## config.mk

```make
export PLATFORM = ihp-sg13g2
export DESIGN_NAME = edge_capture_bank
export DESIGN_NICKNAME = d
export VERILOG_FILES = /design/src/rtl/edge_capture_pkg.sv /design/src/rtl/edge_capture_channel.sv /design/src/rtl/edge_capture_bank.sv
export SDC_FILE = /design/constraint.sdc
export NUM_CORES = 1
export LEC_CHECK = 0
export ABC_AREA = 1
export BUFFER_PORTS_ARGS = -buffer_cell sg13g2_buf_2
export CORE_ASPECT_RATIO = 1.2
export CORE_MARGIN = 22
export CORE_UTILIZATION = 50
export CTS_CLUSTER_DIAMETER = 100
export DETAILED_ROUTE_END_ITERATION = 8
export GPL_TIMING_DRIVEN = 0
export PLACE_DENSITY = 0.74
export SETUP_SLACK_MARGIN = 0.4
export SLEW_MARGIN = 20
export SYNTH_ARGS = -nofsm -noshare
export SYNTH_HDL_FRONTEND = slang
export SYNTH_SLANG_ARGS = --single-unit
```

## constraint.sdc

```tcl
create_clock -name clk -period 1.5 [get_ports clk]
set_clock_uncertainty 0.05 [all_clocks]
set_input_delay 0.225 -clock clk [delete_from_list [all_inputs] [get_ports clk]]
set_output_delay 0.225 -clock clk [all_outputs]
set_load 0.005 [all_outputs]
```

## src/rtl/edge_capture_pkg.sv

```systemverilog
// Shared types for the multi-channel edge capture bank.
package edge_capture_pkg;

    typedef enum logic [1:0] {
        EDGE_NONE = 2'b00,
        EDGE_RISE = 2'b01,
        EDGE_FALL = 2'b10,
        EDGE_BOTH = 2'b11
    } edge_mode_t;

endpackage

```

## src/rtl/edge_capture_channel.sv

```systemverilog
// One channel: synchroniser, glitch filter, edge pulses, sticky pending flag and
// saturating event counter.
module edge_capture_channel
    import edge_capture_pkg::*;
#(
    parameter int unsigned SYNC_STAGES = 2,
    parameter int unsigned FILTER_BITS = 4,
    parameter int unsigned COUNT_WIDTH = 16
) (
    input  logic                   clk,
    input  logic                   resn,
    input  logic                   in_i,
    input  edge_mode_t             mode_i,
    input  logic [FILTER_BITS-1:0] filter_len_i,
    input  logic                   pend_clr_i,
    input  logic                   cnt_clr_i,
    output logic                   rise_o,
    output logic                   fall_o,
    output logic                   level_o,
    output logic                   pending_o,
    output logic [COUNT_WIDTH-1:0] count_o
);

    logic [SYNC_STAGES-1:0] sync_q, sync_d;
    logic                   filt_q, filt_d;
    logic [FILTER_BITS-1:0] fcnt_q, fcnt_d;
    logic                   rise_q, rise_d;
    logic                   fall_q, fall_d;
    logic                   pending_q, pending_d;
    logic [COUNT_WIDTH-1:0] count_q, count_d;
    logic                   s;
    logic                   accept;
    logic                   ev;

    assign s = sync_q[SYNC_STAGES-1];

    always_comb begin
        sync_d    = {sync_q[SYNC_STAGES-2:0], in_i};
        filt_d    = filt_q;
        fcnt_d    = fcnt_q;
        pending_d = pending_q;
        count_d   = count_q;
        accept    = 1'b0;

        // fcnt only increments while below filter_len_i, so it cannot wrap.
        if (s == filt_q) begin
            fcnt_d = '0;
        end else if (fcnt_q >= filter_len_i) begin
            filt_d = s;
            fcnt_d = '0;
            accept = 1'b1;
        end else begin
            fcnt_d = fcnt_q + 1'b1;
        end

        rise_d = accept & s;
        fall_d = accept & ~s;
        ev     = (rise_d & mode_i[0]) | (fall_d & mode_i[1]);

        if (ev) begin
            pending_d = 1'b1;
        end else if (pend_clr_i) begin
            pending_d = 1'b0;
        end

        if (cnt_clr_i) begin
            count_d = ev ? COUNT_WIDTH'(1) : '0;
        end else if (ev && (count_q != '1)) begin
            count_d = count_q + 1'b1;
        end
    end

    always_ff @(posedge clk) begin
        if (!resn) begin
            sync_q    <= '0;
            filt_q    <= 1'b0;
            fcnt_q    <= '0;
            rise_q    <= 1'b0;
            fall_q    <= 1'b0;
            pending_q <= 1'b0;
            count_q   <= '0;
        end else begin
            sync_q    <= sync_d;
            filt_q    <= filt_d;
            fcnt_q    <= fcnt_d;
            rise_q    <= rise_d;
            fall_q    <= fall_d;
            pending_q <= pending_d;
            count_q   <= count_d;
        end
    end

    assign rise_o    = rise_q;
    assign fall_o    = fall_q;
    assign level_o   = filt_q;
    assign pending_o = pending_q;
    assign count_o   = count_q;

endmodule

```

## src/rtl/edge_capture_bank.sv

```systemverilog
// Bank of independent edge capture channels with packed buses and an aggregated
// interrupt.
module edge_capture_bank
    import edge_capture_pkg::*;
#(
    parameter int unsigned CHANNELS    = 8,
    parameter int unsigned SYNC_STAGES = 2,
    parameter int unsigned FILTER_BITS = 4,
    parameter int unsigned COUNT_WIDTH = 16
) (
    input  logic                            clk,
    input  logic                            resn,
    input  logic [CHANNELS-1:0]             in_i,
    input  logic [2*CHANNELS-1:0]           mode_i,
    input  logic [FILTER_BITS-1:0]          filter_len_i,
    input  logic [CHANNELS-1:0]             pend_clr_i,
    input  logic [CHANNELS-1:0]             cnt_clr_i,
    output logic [CHANNELS-1:0]             rise_o,
    output logic [CHANNELS-1:0]             fall_o,
    output logic [CHANNELS-1:0]             level_o,
    output logic [CHANNELS-1:0]             pending_o,
    output logic [CHANNELS*COUNT_WIDTH-1:0] count_o,
    output logic                            irq_o
);

    for (genvar n = 0; n < CHANNELS; n++) begin : g_chan
        edge_capture_channel #(
            .SYNC_STAGES(SYNC_STAGES),
            .FILTER_BITS(FILTER_BITS),
            .COUNT_WIDTH(COUNT_WIDTH)
        ) u_chan (
            .clk         (clk),
            .resn        (resn),
            .in_i        (in_i[n]),
            .mode_i      (edge_mode_t'(mode_i[2*n +: 2])),
            .filter_len_i(filter_len_i),
            .pend_clr_i  (pend_clr_i[n]),
            .cnt_clr_i   (cnt_clr_i[n]),
            .rise_o      (rise_o[n]),
            .fall_o      (fall_o[n]),
            .level_o     (level_o[n]),
            .pending_o   (pending_o[n]),
            .count_o     (count_o[n*COUNT_WIDTH +: COUNT_WIDTH])
        );
    end

    assign irq_o = |pending_o;

endmodule

```

Word level (Yosys, flattened, before mapping)
Index checks and enable logic that the tools add are counted.

storage, ports and cells
  logic and storage cells = 250
  input bits = 46
  bits in registers = 208
  output and inout bits = 161

operators by class
  add/subtract/negate cells = 16
  bitwise gates (word level) = 57
  mux-type cells = 56
  reductions and logical operators = 41
  eq/ne operators = 16
  order comparisons = 8

operator list
  cell                                                              count
  16-bit two-way mux                                                16
  16-bit by 1-bit adder with 16-bit output (second input constant)  8
  16-bit != test (second input constant)                            8
  1-bit two-way mux                                                 40
  4-bit by 1-bit adder with 4-bit output (second input constant)    8
  1-bit bitwise AND                                                 32
  4-bit greater-or-equal comparator                                 8
  2-bit nonzero test                                                16
  3-bit OR reduction                                                8
  1-bit NOT                                                         17
  2-bit AND reduction                                               8
  1-bit == test                                                     8
  1-bit logical AND                                                 8
  1-bit bitwise OR                                                  8
  8-bit OR reduction                                                1

Longest topological paths before layout
Gate-level depths: netlist of the first run.

  depth in word-level cells = 9
  depth in mapped cells = 15
  gate-level depth less buffers = 12

Modules after synthesis
From an unflattened synthesis of the first run, not the netlist that was laid out.

unflattened totals
  cells, all modules = 1,382
  area total of the unflattened synthesis = 19,869.5 sq um

by module, submodules not included
  module                area an instance (sq um)  instances  cells each  seq. area each (sq um)
  edge_capture_channel  2,469.4                   8          171         1,273.7
  edge_capture_bank     114.3                     1          14          0.0

Worst setup path before layout of the first run
No wires, ideal clock.

  kind = input-to-reg
  from = in filter_len_i[2]
  to = reg g_chan[3].u_chan.count_q[0]
  required time = 1.332 ns
  buffers on the path = 4
  data arrival time = 1.495 ns
  cell stages on the path = 14
  path slack = -0.163 ns
  setup time = 0.118 ns
  cells stage by stage = buf_2 > buf_1 > xnor2_1 > nand4_1 > nand2_1 > nand2b_1 > nand2b_1 > o21ai_1 > buf_1 > nand2_2 > nand2_2 > buf_8 > nand3_1 > nand2_1

between the ends
  longest elaborated chain between the ends = 8
  elaborated cells between the ends (all ways) = 12
  classes of those cells = order compare (1); mux (4); bitwise (5); reduce/logical (2)

RTL lines
  what                                                      line                                                    text
  from (decl)                                               edge_capture_bank.sv:15                                 input logic [FILTER_BITS-1:0] filter_len_i,
  4-bit greater-or-equal comparator (*)                     edge_capture_channel.sv:48                              end else if (fcnt_q >= filter_len_i) begin
  1-bit two-way mux (*)                                     edge_capture_channel.sv:48
  1-bit two-way mux (*)                                     edge_capture_channel.sv:46                              if (s == filt_q) begin
  1-bit bitwise AND (on tied branches)                      edge_capture_channel.sv:56, edge_capture_channel.sv:57
  1-bit bitwise AND                                         edge_capture_channel.sv:58                              ev = (rise_d & mode_i[0]) | (fall_d & mode_i[1]);
  1-bit bitwise OR (*)                                      edge_capture_channel.sv:58
  1-bit two-way mux or 1-bit logical AND (tied branches)    edge_capture_channel.sv:67, edge_capture_channel.sv:68
  16-bit two-way mux or 2-bit nonzero test (tied branches)  --
  to (signal assigned)                                      edge_capture_channel.sv:89                              count_q <= count_d;
  to (decl)                                                 edge_capture_channel.sv:30                              logic [COUNT_WIDTH-1:0] count_q, count_d;

Every way passes the cells marked *; elsewhere a longest branch is shown, timed or not.
A chain may end at the register's enable or synchronous reset.

Worst setup path after layout of the first run
  from = reg g_chan[4].u_chan.count_q[0]
  to = reg g_chan[4].u_chan.count_q[5]

between the ends
  longest elaborated chain between the ends = 3
  elaborated cells between the ends (all ways) = 6
  classes of those cells = add/sub (1); eq/ne (1); mux (2); reduce/logical (2)

RTL lines
  what                                                                        line                                                    text
  from (decl)                                                                 edge_capture_channel.sv:30
  from (signal assigned)                                                      edge_capture_channel.sv:89
  16-bit by 1-bit adder with 16-bit output or 16-bit != test (tied branches)  edge_capture_channel.sv:69, edge_capture_channel.sv:68
  16-bit two-way mux or 1-bit logical AND (tied branches)                     edge_capture_channel.sv:68                              end else if (ev && (count_q != '1)) begin
  16-bit two-way mux or 2-bit nonzero test (tied branches)                    --

Several ways; a longest one is shown, not always the timed one. The select of a mux whose other input is x is not followed.

==> metrics.md, run 1 <==
| Metric | Value |
|---|---|
| Reg-to-reg slack, setup | -500 ps |
| Final Setup Violations | 132 |
| CTS tree | built |
| Power per cell area | roughly 450 nW/um^2 |
| Non-filler instance count after layout | approximately 2300 |
| GRT Total Usage | 0.106 |
| Critical path cell sequence | nand2_2, nor3_2, buf_1, buf_1, buf_1, buf_1, buf_1, buf_1, buf_1, buf_1, buf_2, buf_2, buf_2, buf_2, buf_2, buf_2, inv_4, nor2_2, inv_1, nand2b_1, nand3_1, a21oi_1 |
| DRC Markers | 0 |
| Fin crit period | 2000 ps |
| Final Cycle Share | 1.33 |
| Seq/Total Area, Yosys | 0.498 |
| Crit path buf inv count | 16 |
| Share of cells above drive strength 1 | 0.329 |
| DRT iter0 DRCs | 766 |
| Hold path depth | 3 |
| Fmax achieved | 501 MHz |
| Yosys warning count | 1 |
| Hpwl dp | around 34000 um |
| Core box area | ~40000 sq um |
| Slew headroom | 0.873 |
| WL Metal3 | 21300 um |
| Io pins | 207 |
| Top delay family on crit path | buffers and inverters |
| Commonest cells after routing, fill and taps aside | 321 x buf_1, 275 x buf_2, 215 x inv_1 |
| Nets@finish | 2309 |
| CP max FO | 3 |
| Commonest non-fill, non-tap cell in the layout | buf_1 |
| H-tree lvl count | 2 |
| Worst reg2reg path depth | 22 |
| Min-delay src | in_i[5] |
| First-pass GRT wire length | 75400 um |
| Skew-Pair Late Insertion Delay | 300 ps |
| Routed Antenna Nets | 0 |
| WL/cell | about 24 um |
| Part of the power in registers | 0.582 |
| Die Span X | roughly 230 um |
| Setup Crit Path Kind | flip-flop to flip-flop |
| Critical Path Max Stage Delay | about 200 ps |
| Worst setup path start | g_chan[4].u_chan.count_o[0] |
| Internal power | between 10 and 15 mW |
| P_sw | 2.31 mW |
| Total iterations of the first detailed-routing run | 5 |
| Reg clk slew, reported paths | 30 ps |
| Final GP Congestion | between 0.5 and 0.6 |
| Synth area leader | dfrbpq_1 |
| Vias in the first global route | approximately 11000 |
| Placed insts | between 1500 and 2000 |
| Fill cells | ~1700 |
| Metal2 WL | around 28000 um |
| Top cells by area, synth | dfrbpq_1 50%, inv_1 6.3%, nand2_1 6.1% |
| Setup TNS | -36430 ps |
| CTS Buffer Depth | 3 |
| Clk pwr share | 0.340 |
| Chip height | roughly 270 um |
| GRT Residual Overflow | 0 |
| Worst Setup Slack, final | -498 ps |
| Status | complete, but fails checks |
| Via/cell ratio | 5.40 |
| Worst Setup End Kind | flip-flop |
| Clock Sinks | 208 |
| Area growth syn-to-layout | 47.9% |
| Via Count | 12200 |
| Slowest stage cell, crit path | dfrbpq_2 |
| Metal4 wire length | between 4000 and 5000 um |
| Failing checks | negative setup slack |
| Critical Path AT | 2120 ps |
| Worst r2r src | g_chan[4].u_chan.count_o[0] |
| Initial antenna violation count | 0 |
| Largest net degree at the start of global routing | 9 |
| # rows | 58 |
| Ant diodes | 0 |
| Root Buffer | buf_8 |
| Data required, critical path | 1630 ps |
| Uppermost layer routed | Metal5 |
| Hold endpoint | g_chan[5].u_chan.sync_q[0] |
| Leakage power | 887 nW |
| Fin. max-slew vios | 0 |
| Critical path depth | 22 |
| #FFs+latches synth | 208 |
| CTS buffer count | 31 |
| Slew @ Worst Pin | around 320 ps |
| RSZ-0062 raised after global routing | true |
| Setup WS pre-CTS | -828 ps |
| Max-fanout violation count | 0 |
| Maximum vdd drop | between 10 and 15 mV |
| Startpoint class of the critical path | flip-flop |
| Max Cap Viol | 0 |
| Mapped Area | between 20000 and 25000 sq um |
| Logic pwr share | 0.078 |
| PortBufs | about 200 |
| Tap Count | 0 |
| Top FF cell, synth | dfrbpq_1 |
| WL final | 53800 um |
| Most frequent cell on the critical path | buf_1 |
| Starting Density | 0.506 |
| Hold crit path type | primary input to flip-flop |
| Reg-to-reg endpoint | g_chan[4].u_chan.count_o[5] |
| Avg Cell Area, Syn | around 14 sq um |
| Post-Synthesis Cells | roughly 1400 |
| Cell variety after synth | 25 |
| Fin. Hold Viols | 0 |
| Total power | 13.5 mW |
| Switching part of the total | 0.172 |
| Die footprint | between 60000 and 70000 sq um |
| Yosys top cell area share | 0.498 |
==> cell usage after synthesis (6+ instances only) <==
| cell type | number |
|---|---|
| inv_1 | 237 |
| dfrbpq_1 | 208 |
| nand2_1 | 172 |
| nor2_1 | 150 |
| a21oi_1 | 136 |
| nand3_1 | 122 |
| nor2_2 | 72 |
| o21ai_1 | 63 |
| buf_1 | 56 |
| nand2b_1 | 49 |
| nor2b_1 | 25 |
| nand2_2 | 24 |
| nor3_2 | 24 |
| nand4_1 | 23 |
| nor3_1 | 18 |
| xnor2_1 | 15 |
| buf_2 | 10 |
| buf_8 | 8 |
| nand3b_1 | 8 |
| a21o_1 | 6 |
==> worst min-delay path, delay by kind of cell <==
family        cells  cell delay [ps]
simple gates      1               30
buf+inv           2               80
==> how the worst max path moves through the flow <==
| stage | to | slack, ps |
|---|---|---|
| after floorplan | g_chan[2].u_chan.count_o[0] | -130 |
| after global placement | g_chan[2].u_chan.count_o[1] | -430 |
| after detailed placement | g_chan[7].u_chan.count_o[0] | -830 |
| after CTS | g_chan[7].u_chan.count_o[13] | -290 |
| after global routing | g_chan[1].u_chan.count_o[11] | -620 |
| final | g_chan[4].u_chan.count_o[5] | -500 |
==> repair_timing <==
item                       in CTS  in global routing
gates resized for setup       208                182
pin swaps                      68                 90
setup buffers                 262                 90
hold buffers                    1                  0
setup endpoints to repair     176                187
hold endpoints to repair        1                  0
==> per-layer routing <==
metal / global-route usage / vias to the layer above
Metal3: 0.151 / 656
Metal1: - / 6145
Metal5: 0 / -
Metal2: 0.285 / 5403
Metal4: 0.00396 / 10
==> sequential cells by signal (all words and copies together), names as in the netlist <==
signal	count
g_chan.u_chan.fcnt_q	32
g_chan.u_chan.pending_o	8
g_chan.u_chan.count_o	128
g_chan.u_chan.rise_o	8
g_chan.u_chan.level_o	8
g_chan.u_chan.sync_q	16
g_chan.u_chan.fall_o	8
==> stage by stage <==
step            util  hold slack, ps  instance area, sq um
4_1_cts        0.712            4.05                 28800
2_1_floorplan      -             191                 22300
3_5_place_dp   0.602             198                 24300
6_report       0.748            22.9                 30200
5_1_grt        0.748           -1.57                 30200
3_3_place_gp   0.596             195                 24100
==> kinds of logic (layout without fill, tap and decap cells) <==
logic type | Yosys count | count (layout) | share of synthesized area
AO/OA/AOI/OAI | 206 | 206 | 0.0926
buffers and inverters | 313 | 934 | 0.0981
AND/OR/NAND/NOR | 690 | 690 | 0.298
XOR/XNOR | 17 | 17 | 0.0121
flip-flops | 208 | 208 | 0.498
other | 1 | 208 | 0.000355
==> power by group through the flow <==
| stage | Clock [mW] | Sequential, mW | Combinational [mW] |
|---|---|---|---|
| CTS | 4.61 | 7.84 | 0.951 |
| global placement | 0 | 7.90 | 0.724 |
| finish | 4.58 | 7.85 | 1.06 |
| floorplan | 0 | 7.88 | 0.465 |
| global route | 4.79 | 7.86 | 1.15 |
| detailed placement | 0 | 7.90 | 0.766 |
==> area by class of cell <==
cell class | instances | area (sq um) | area share
sequential | 208 | 10300 | 0.340
multi-input combinational | 913 | 9040 | 0.299
timing repair buffer | 588 | 5690 | 0.188
tie | 208 | 1510 | 0.0499
clock buffer | 33 | 1390 | 0.0459
inverter | 237 | 1380 | 0.0457
buffer | 76 | 936 | 0.0310
Power figures use the tool's default switching activity.
==> run 2, diff against run 1 <==
- CORE_ASPECT_RATIO: 1.2 -> 0.8
==> run 2 against run 1 <==
- the flow still finishes with violations (negative setup slack)
- final area up 1.2%
- cell count rose by 2.1%
- worst hold slack worse by 4.6 ps
- combinational power hardly changed
- critical path depth decreased by 3
- register-to-register slack lost 210 ps
- non-clock buffer count increased by 47
- core utilization is 1.5 points higher
- global-route usage is 0.20 points higher
- wire length up 3.1%
- fmax shrank 9.4%
- largest cell class unchanged
- largest power group unchanged
- highest routed layer unchanged
==> metrics.md, run 2 (synthesized netlist as in run 1, its figures left out) <==
| Metric | Value |
|---|---|
| Largest net degree at the start of global routing | 9 (unchanged) |
| Initial antenna violation count | 0 (unchanged) |
| Data required, critical path | 1630 ps (about the same) |
| Die Span X | 270 um (+18%) |
| Hold path depth | 3 (unchanged) |
| Starting Density | 0.510 (+0.00417) |
| DRT iter0 DRCs | 774 (+1.0%) |
| Leakage power | 860 nW (-3.1%) |
| Hold crit path type | primary input to flip-flop |
| WL/cell | 24.0 um (+1.0%) |
| Hpwl dp | 33400 um (-2.2%) |
| Fin. max-slew vios | 0 (unchanged) |
| CTS Buffer Depth | 3 (unchanged) |
| Status | complete, but fails checks |
| Root Buffer | buf_8 |
| Power per cell area | 441 nW/um^2 (-1.1%) |
| Worst Setup Slack, final | -705 ps (-207 ps) |
| Nets@finish | 2356 (+2.0%) |
| Io pins | 207 (unchanged) |
| Share of cells above drive strength 1 | 0.320 (-0.00842) |
| CTS buffer count | 31 (unchanged) |
| Final Setup Violations | 134 (+1.5%) |
| Worst reg2reg path depth | 19 (-14%) |
| Worst r2r src | g_chan[7].u_chan.count_o[1] |
| Crit path buf inv count | 9 (-7) |
| Maximum vdd drop | 7.34 mV (-34%) |
| WL final | 55500 um (+3.1%) |
| Top delay family on crit path | simple AND/OR/NAND/NOR gates |
| Routed Antenna Nets | 0 (unchanged) |
| Fin crit period | 2210 ps (+207 ps) |
| PortBufs | 201 (unchanged) |
| Chip height | 225 um (-15%) |
| Fill cells | 1571 (-6.5%) |
| Critical Path AT | 2340 ps (+220 ps) |
| CTS tree | built |
| Area growth syn-to-layout | 49.7% |
| Max reg flops | 128 (unchanged) |
| GRT Total Usage | 0.108 (+0.00195) |
| Reg-to-reg slack, setup | -710 ps (-210 ps) |
| H-tree lvl count | 2 (unchanged) |
| Fmax achieved | 453 MHz (-9.4%) |
| Via/cell ratio | 5.36 (-0.75%) |
| Setup TNS | -42830 ps (-6400 ps) |
| # rows | 47 (-19%) |
| Total iterations of the first detailed-routing run | 4 (-1) |
| RSZ-0062 raised after global routing | true |
| Commonest non-fill, non-tap cell in the layout | buf_1 |
| Clock Sinks | 208 (unchanged) |
| Via Count | 12400 (+1.3%) |
| Most frequent cell on the critical path | buf_1 |
| Slowest stage cell, crit path | dfrbpq_2 |
| Slew @ Worst Pin | 337 ps (+18.3 ps) |
| Max-fanout violation count | 0 (unchanged) |
| Startpoint class of the critical path | flip-flop |
| Min-delay src | in_i[2] |
| Reg clk slew, reported paths | 30 ps (about the same) |
| Ant diodes | 0 (unchanged) |
| Hold endpoint | g_chan[2].u_chan.sync_q[0] |
| Placed insts | 1877 (unchanged) |
| First-pass GRT wire length | 78600 um (+4.3%) |
| DRC Markers | 0 (unchanged) |
| Critical path cell sequence | nand2_2, nor3_2, nand4_1, buf_2, nor3_2, nand4_1, buf_2, nor3_2, nand3_1, buf_1, buf_1, buf_1, buf_1, buf_1, buf_1, buf_1, nand3_1, nand2_1, a21oi_1 |
| Worst Setup End Kind | flip-flop |
| Critical Path Max Stage Delay | 200 ps (about the same) |
| Non-filler instance count after layout | 2310 (+2.1%) |
| Setup WS pre-CTS | -794 ps (+34.0 ps) |
| Tap Count | 0 (unchanged) |
| Failing checks | negative setup slack |
| Final core occ | 0.764 (+0.0155) |
| Slew headroom | 0.866 (-0.00730) |
| Commonest cells after routing, fill and taps aside | 363 x buf_1, 274 x buf_2, 208 x inv_1, 208 x tiehi, 157 x dfrbpq_1 |
| Core box area | 40100 sq um (-0.82%) |
| Worst setup path start | g_chan[7].u_chan.count_o[1] |
| Fin. Hold Viols | 0 (unchanged) |
| Final GP Congestion | 0.559 (+2.5%) |
| Reg-to-reg endpoint | g_chan[7].u_chan.count_o[13] |
| GRT Residual Overflow | 0 (unchanged) |
| Setup Crit Path Kind | flip-flop to flip-flop |
| Skew-Pair Late Insertion Delay | 300 ps (about the same) |
| CP max FO | 2 (-1) |
| Final Cycle Share | 1.47 (+0.138) |
| Die footprint | 60700 sq um (about the same) |
| Max Cap Viol | 0 (unchanged) |
| Vias in the first global route | 11700 (+5.3%) |
-- run 2: cell types whose count changed in the layout (fill, tap and decap cells not counted), sizes merged --
cell         before  now
dlygate4sd3       1    3
buf             696  741
-- run 2: worst min-delay path, delay by kind of cell --
| family | cells | cell delay [ps] |
|---|---|---|
| AND/OR/NAND/NOR | 1 | 30 |
| buffers and inverters | 2 | 80 |
-- run 2: worst max-delay path by stage --
stage / to / slack (ps) / cells after the start
after floorplan: g_chan[2].u_chan.count_o[0] / -130 / 12
after global placement: g_chan[7].u_chan.count_o[9] / -370 / 12
after detailed placement: g_chan[7].u_chan.count_o[0] / -790 / 16
after CTS: g_chan[3].u_chan.count_o[12] / -290 / 19
after global routing: g_chan[7].u_chan.count_o[13] / -820 / 19
final: g_chan[7].u_chan.count_o[13] / -710 / 19
-- run 2: cell type report --
cell class | instances | area, sq um | area share
Sequential cell | 208 | 10300 | 0.336
Multi-Input combinational cell | 913 | 8970 | 0.293
Tie cell | 208 | 1510 | 0.0493
Buffer | 76 | 943 | 0.0308
Timing Repair Buffer | 635 | 6140 | 0.200
Clock buffer | 33 | 1390 | 0.0453
Inverter | 237 | 1380 | 0.0451
-- run 2: stage by stage --
step | instance area [sq um] | hold slack [ps] | power [mW]
2_1_floorplan | 22300 | 191 | 8.35
3_3_place_gp | 24100 | 194 | 8.61
3_5_place_dp | 24300 | 199 | 8.66
4_1_cts | 29300 | 1.33 | 13.4
5_1_grt | 30600 | 3.93 | 13.8
6_report | 30600 | 18.3 | 13.5
-- run 2: timing repair --
| action | 4_1_cts | 5_1_grt |
|---|---|---|
| setup endpoints to repair | 174 | 179 |
| endpoints found under the hold margin | 3 | 0 |
| hold buffers | 3 | 0 |
| pin swaps | 78 | 97 |
| setup buffers | 326 | 71 |
| resized for setup | 210 | 174 |
-- run 2: layer usage --
metal,wire (um),global-route usage,vias to the layer above
Metal2,28800,0.276,5508
Metal3,22600,0.163,629
Metal1,-,-,6228
Metal4,4020,0.00581,9
Metal5,36,0,-
-- run 2: where the power goes --
group	internal (mW)	switching, mW	total (mW)
registers	7.74	0.110	7.85
clock network	2.94	1.64	4.58
logic	0.503	0.578	1.08
==> run 3, diff against run 2 <==
- PLACE_DENSITY: 0.74 -> 0.75
- SYNTH_HIERARCHICAL: unset -> 1
==> run 3 against run 2 <==
- register-to-register slack improved by 90 ps
- fmax increased by 4.5%
- cell count decreased by 0.17%
- the flow still finishes with violations (negative setup slack)
- sequential share of layout area increased by 0.20 points
- count of clock-buffer cells in the layout unchanged
==> metrics.md, run 3 <==
| Metric | Value |
|---|---|
| Status | complete, but fails checks |
| Failing checks | negative setup slack |
| Commonest cells after routing, fill and taps aside | 350 x buf_1, 297 x buf_2, 208 x tiehi |
| RSZ-0062 raised after global routing | true |
| Yosys warning count | 11 (+10) |
| Fin crit period | 2110 ps (-94.6 ps) |
| Post-synthesis xor/xnor area fraction | 0.0175 (+0.00546) |
| Nets@finish | 2352 (-0.17%) |
| Fin. Hold Viols | 0 (unchanged) |
| Leakage power | 772 nW (-10%) |
| Post-synthesis simple-gate area fraction | 0.291 (-0.00740) |
| Critical Path Max Stage Delay | 200 ps (about the same) |
| Seq/Total Area, Yosys | 0.513 (+0.0143) |
| Most frequent cells after synthesis | 240 x inv_1, 209 x nor2_1, 208 x dfrbpq_1 |
| Avg Cell Area, Syn | 14.4 sq um (+0.93%) |
| Tap Count | 0 (unchanged) |
| WL Metal3 | 22400 um (-0.87%) |
| Total iterations of the first detailed-routing run | 7 (+3) |
| Top cells by area, synth | dfrbpq_1 51%, nor2_1 7.6%, a21oi_1 6.6% |
| Ant diodes | 0 (unchanged) |
| Total power | 13.4 mW (-1.1%) |
| Critical Path AT | 2230 ps (-110 ps) |
| WL final | 56500 um (+1.8%) |
| Reg clk slew, reported paths | 30 ps (about the same) |
| Fmax achieved | 474 MHz (+4.5%) |
| Final GP Congestion | 0.558 (-0.20%) |
| Area growth syn-to-layout | 53.0% |
| Hold crit path type | primary input to flip-flop |
| First-pass GRT wire length | 77800 um (-1.0%) |
| Fin. max-slew vios | 0 (unchanged) |
| Maximum vdd drop | 10.3 mV (+40%) |
| CP max FO | 4 (+2) |
| DRT iter0 DRCs | 872 (+13%) |
| Chip height | 222 um (-1.1%) |
| Largest net degree at the start of global routing | 9 (unchanged) |
| Metal2 WL | 29500 um (+2.4%) |
| # rows | 46 (-2.1%) |
| Worst Setup End Kind | flip-flop |
| Starting Density | 0.513 (+0.00307) |
| Root Buffer | buf_8 |
| Non-filler instance count after layout | 2306 (-0.17%) |
| Power per cell area | 439 nW/um^2 (-0.41%) |
| Data required, critical path | 1620 ps (about the same) |
| Top FF cell, synth | dfrbpq_1 |
| Commonest non-fill, non-tap cell in the layout | buf_1 |
| Final Cycle Share | 1.41 (-0.0631) |
| GRT Total Usage | 0.109 (+0.00121) |
| Top-count cell post-synth | inv_1 |
| PortBufs | 206 (+2.5%) |
| CTS buffer count | 31 (unchanged) |
| Mux contribution to synthesized area | 0 (unchanged) |
| Skew-Pair Late Insertion Delay | 300 ps (about the same) |
| Die Span X | 267 um (-1.2%) |
| Dpl cell area | 23500 sq um (-3.3%) |
| Initial antenna violation count | 0 (unchanged) |
| Max reg flops | 128 (unchanged) |
| Routed Antenna Nets | 0 (unchanged) |
| Slowest stage cell, crit path | dfrbpq_2 |
| WL/cell | 24.5 um (+2.0%) |
| Via/cell ratio | 5.53 (+3.3%) |
| Core box area | 38700 sq um (-3.4%) |
| Compound-gate portion of the synthesized area | 0.0950 (+0.00239) |
| Io pins | 207 (unchanged) |
| Slew headroom | 0.878 (+0.0124) |
| #FFs+latches synth | 208 (unchanged) |
| Clock Sinks | 208 (unchanged) |
| H-tree lvl count | 2 (unchanged) |
| Metal4 wire length | 4520 um (+12%) |
| Via Count | 12800 (+3.1%) |
| Max-fanout violation count | 0 (unchanged) |
| Uppermost layer routed | Metal5 |
| Max Cap Viol | 0 (unchanged) |
| Hpwl dp | 32600 um (-2.2%) |
| Die footprint | 59300 sq um (-2.3%) |
| Final Setup Violations | 132 (-1.5%) |
| Share of cells above drive strength 1 | 0.329 (+0.00836) |
| Slew @ Worst Pin | 306 ps (-31.0 ps) |
| Yosys top cell area share | 0.513 (+0.0143) |
| Worst Setup Slack, final | -611 ps (+94.6 ps) |
| Most frequent cell on the critical path | buf_1 |
| DRC Markers | 0 (unchanged) |
| Post-Synthesis Cells | 1382 (-3.7%) |
| Vias in the first global route | 11500 (-1.2%) |
| CTS tree | built |
| Mapped Area | 19900 sq um (-2.8%) |
| Startpoint class of the critical path | flip-flop |
| Critical path cell sequence | nand2_2, nor3_2, nand4_1, buf_1, buf_1, buf_1, buf_2, buf_1, buf_2, buf_1, buf_1, buf_1, buf_1, buf_2, buf_2, buf_1, buf_2, buf_8, nor2_2, inv_2, nand2_2, nand3_1, a21oi_1 |
| Design area | 30400 sq um (-0.70%) |
| Worst hold slack | 33.4 ps (+15.2 ps) |
| Combinational family with the most area after synthesis | simple AND/OR/NAND/NOR gates |
| GRT Residual Overflow | 0 (unchanged) |
| Synth area leader | dfrbpq_1 |
| Setup Crit Path Kind | flip-flop to flip-flop |
| Cell variety after synth | 21 (-16%) |
| Placed insts | 1824 (-2.8%) |
| CTS Buffer Depth | 3 (unchanged) |
run 3: power by group:
group / switching, mW / internal (mW) / total, mW
Clock: 1.62 / 2.94 / 4.56
Combinational: 0.537 / 0.423 / 0.960
Sequential: 0.109 / 7.72 / 7.83
run 3: metrics by stage:
stage | util | setup slack, ps | TNS (ps)
CTS | 0.735 | -321 | -24640
detailed placement | 0.607 | -779 | -71980
global placement | 0.601 | -538 | -47360
floorplan | - | -142 | -12880
finish | 0.785 | -611 | -41080
global route | 0.785 | -730 | -54850
run 3: cells by family after synthesis:
kind of cell / after synthesis
simple gates: 671
buf+inv: 263
compound gates: 208
other cells: 8
flops: 208
xor+xnor: 24
run 3: final cells by class:
class / count / area (sq um)
Buffer: 16 / 247
Tie cell: 208 / 1510
Timing Repair Buffer: 691 / 6550
Clock buffer: 33 / 1390
Multi-Input combinational cell: 903 / 8940
Sequential cell: 208 / 10300
Inverter: 247 / 1480
Fill cell: 1534 / 8330
run 3: critical path: cells and delay by family (launching register included):
family,cells,cell delay [ps]
AO/OA/AOI/OAI,1,90
buffers and inverters,16,1120
flip-flops,1,200
AND/OR/NAND/NOR,6,530
run 3: layer usage:
metal | global-route usage | vias to the layer above
Metal5 | 0 | -
Metal4 | 0.00478 | 13
Metal3 | 0.160 | 747
Metal2 | 0.289 | 5783
Metal1 | - | 6216
run 3: final timing paths:
path                                from                     endpoint  slack (ps)  cells after the start
max          g_chan[2].u_chan/count_o[1]  g_chan[2].u_chan/count_o[8]        -610                     23
min                              in_i[5]   g_chan[5].u_chan/sync_q[0]          30                      3
max reg2reg  g_chan[2].u_chan/count_o[1]  g_chan[2].u_chan/count_o[8]        -610                     23
min reg2reg   g_chan[2].u_chan/sync_q[0]   g_chan[2].u_chan/sync_q[1]         200                      2
run 3: repair_timing:
item,4_1_cts,5_1_grt
resized for setup,246,225
setup buffers,331,116
pin swaps,90,121
endpoints found under the setup margin,138,172
endpoints found under the hold margin,1,1
hold buffers,1,1
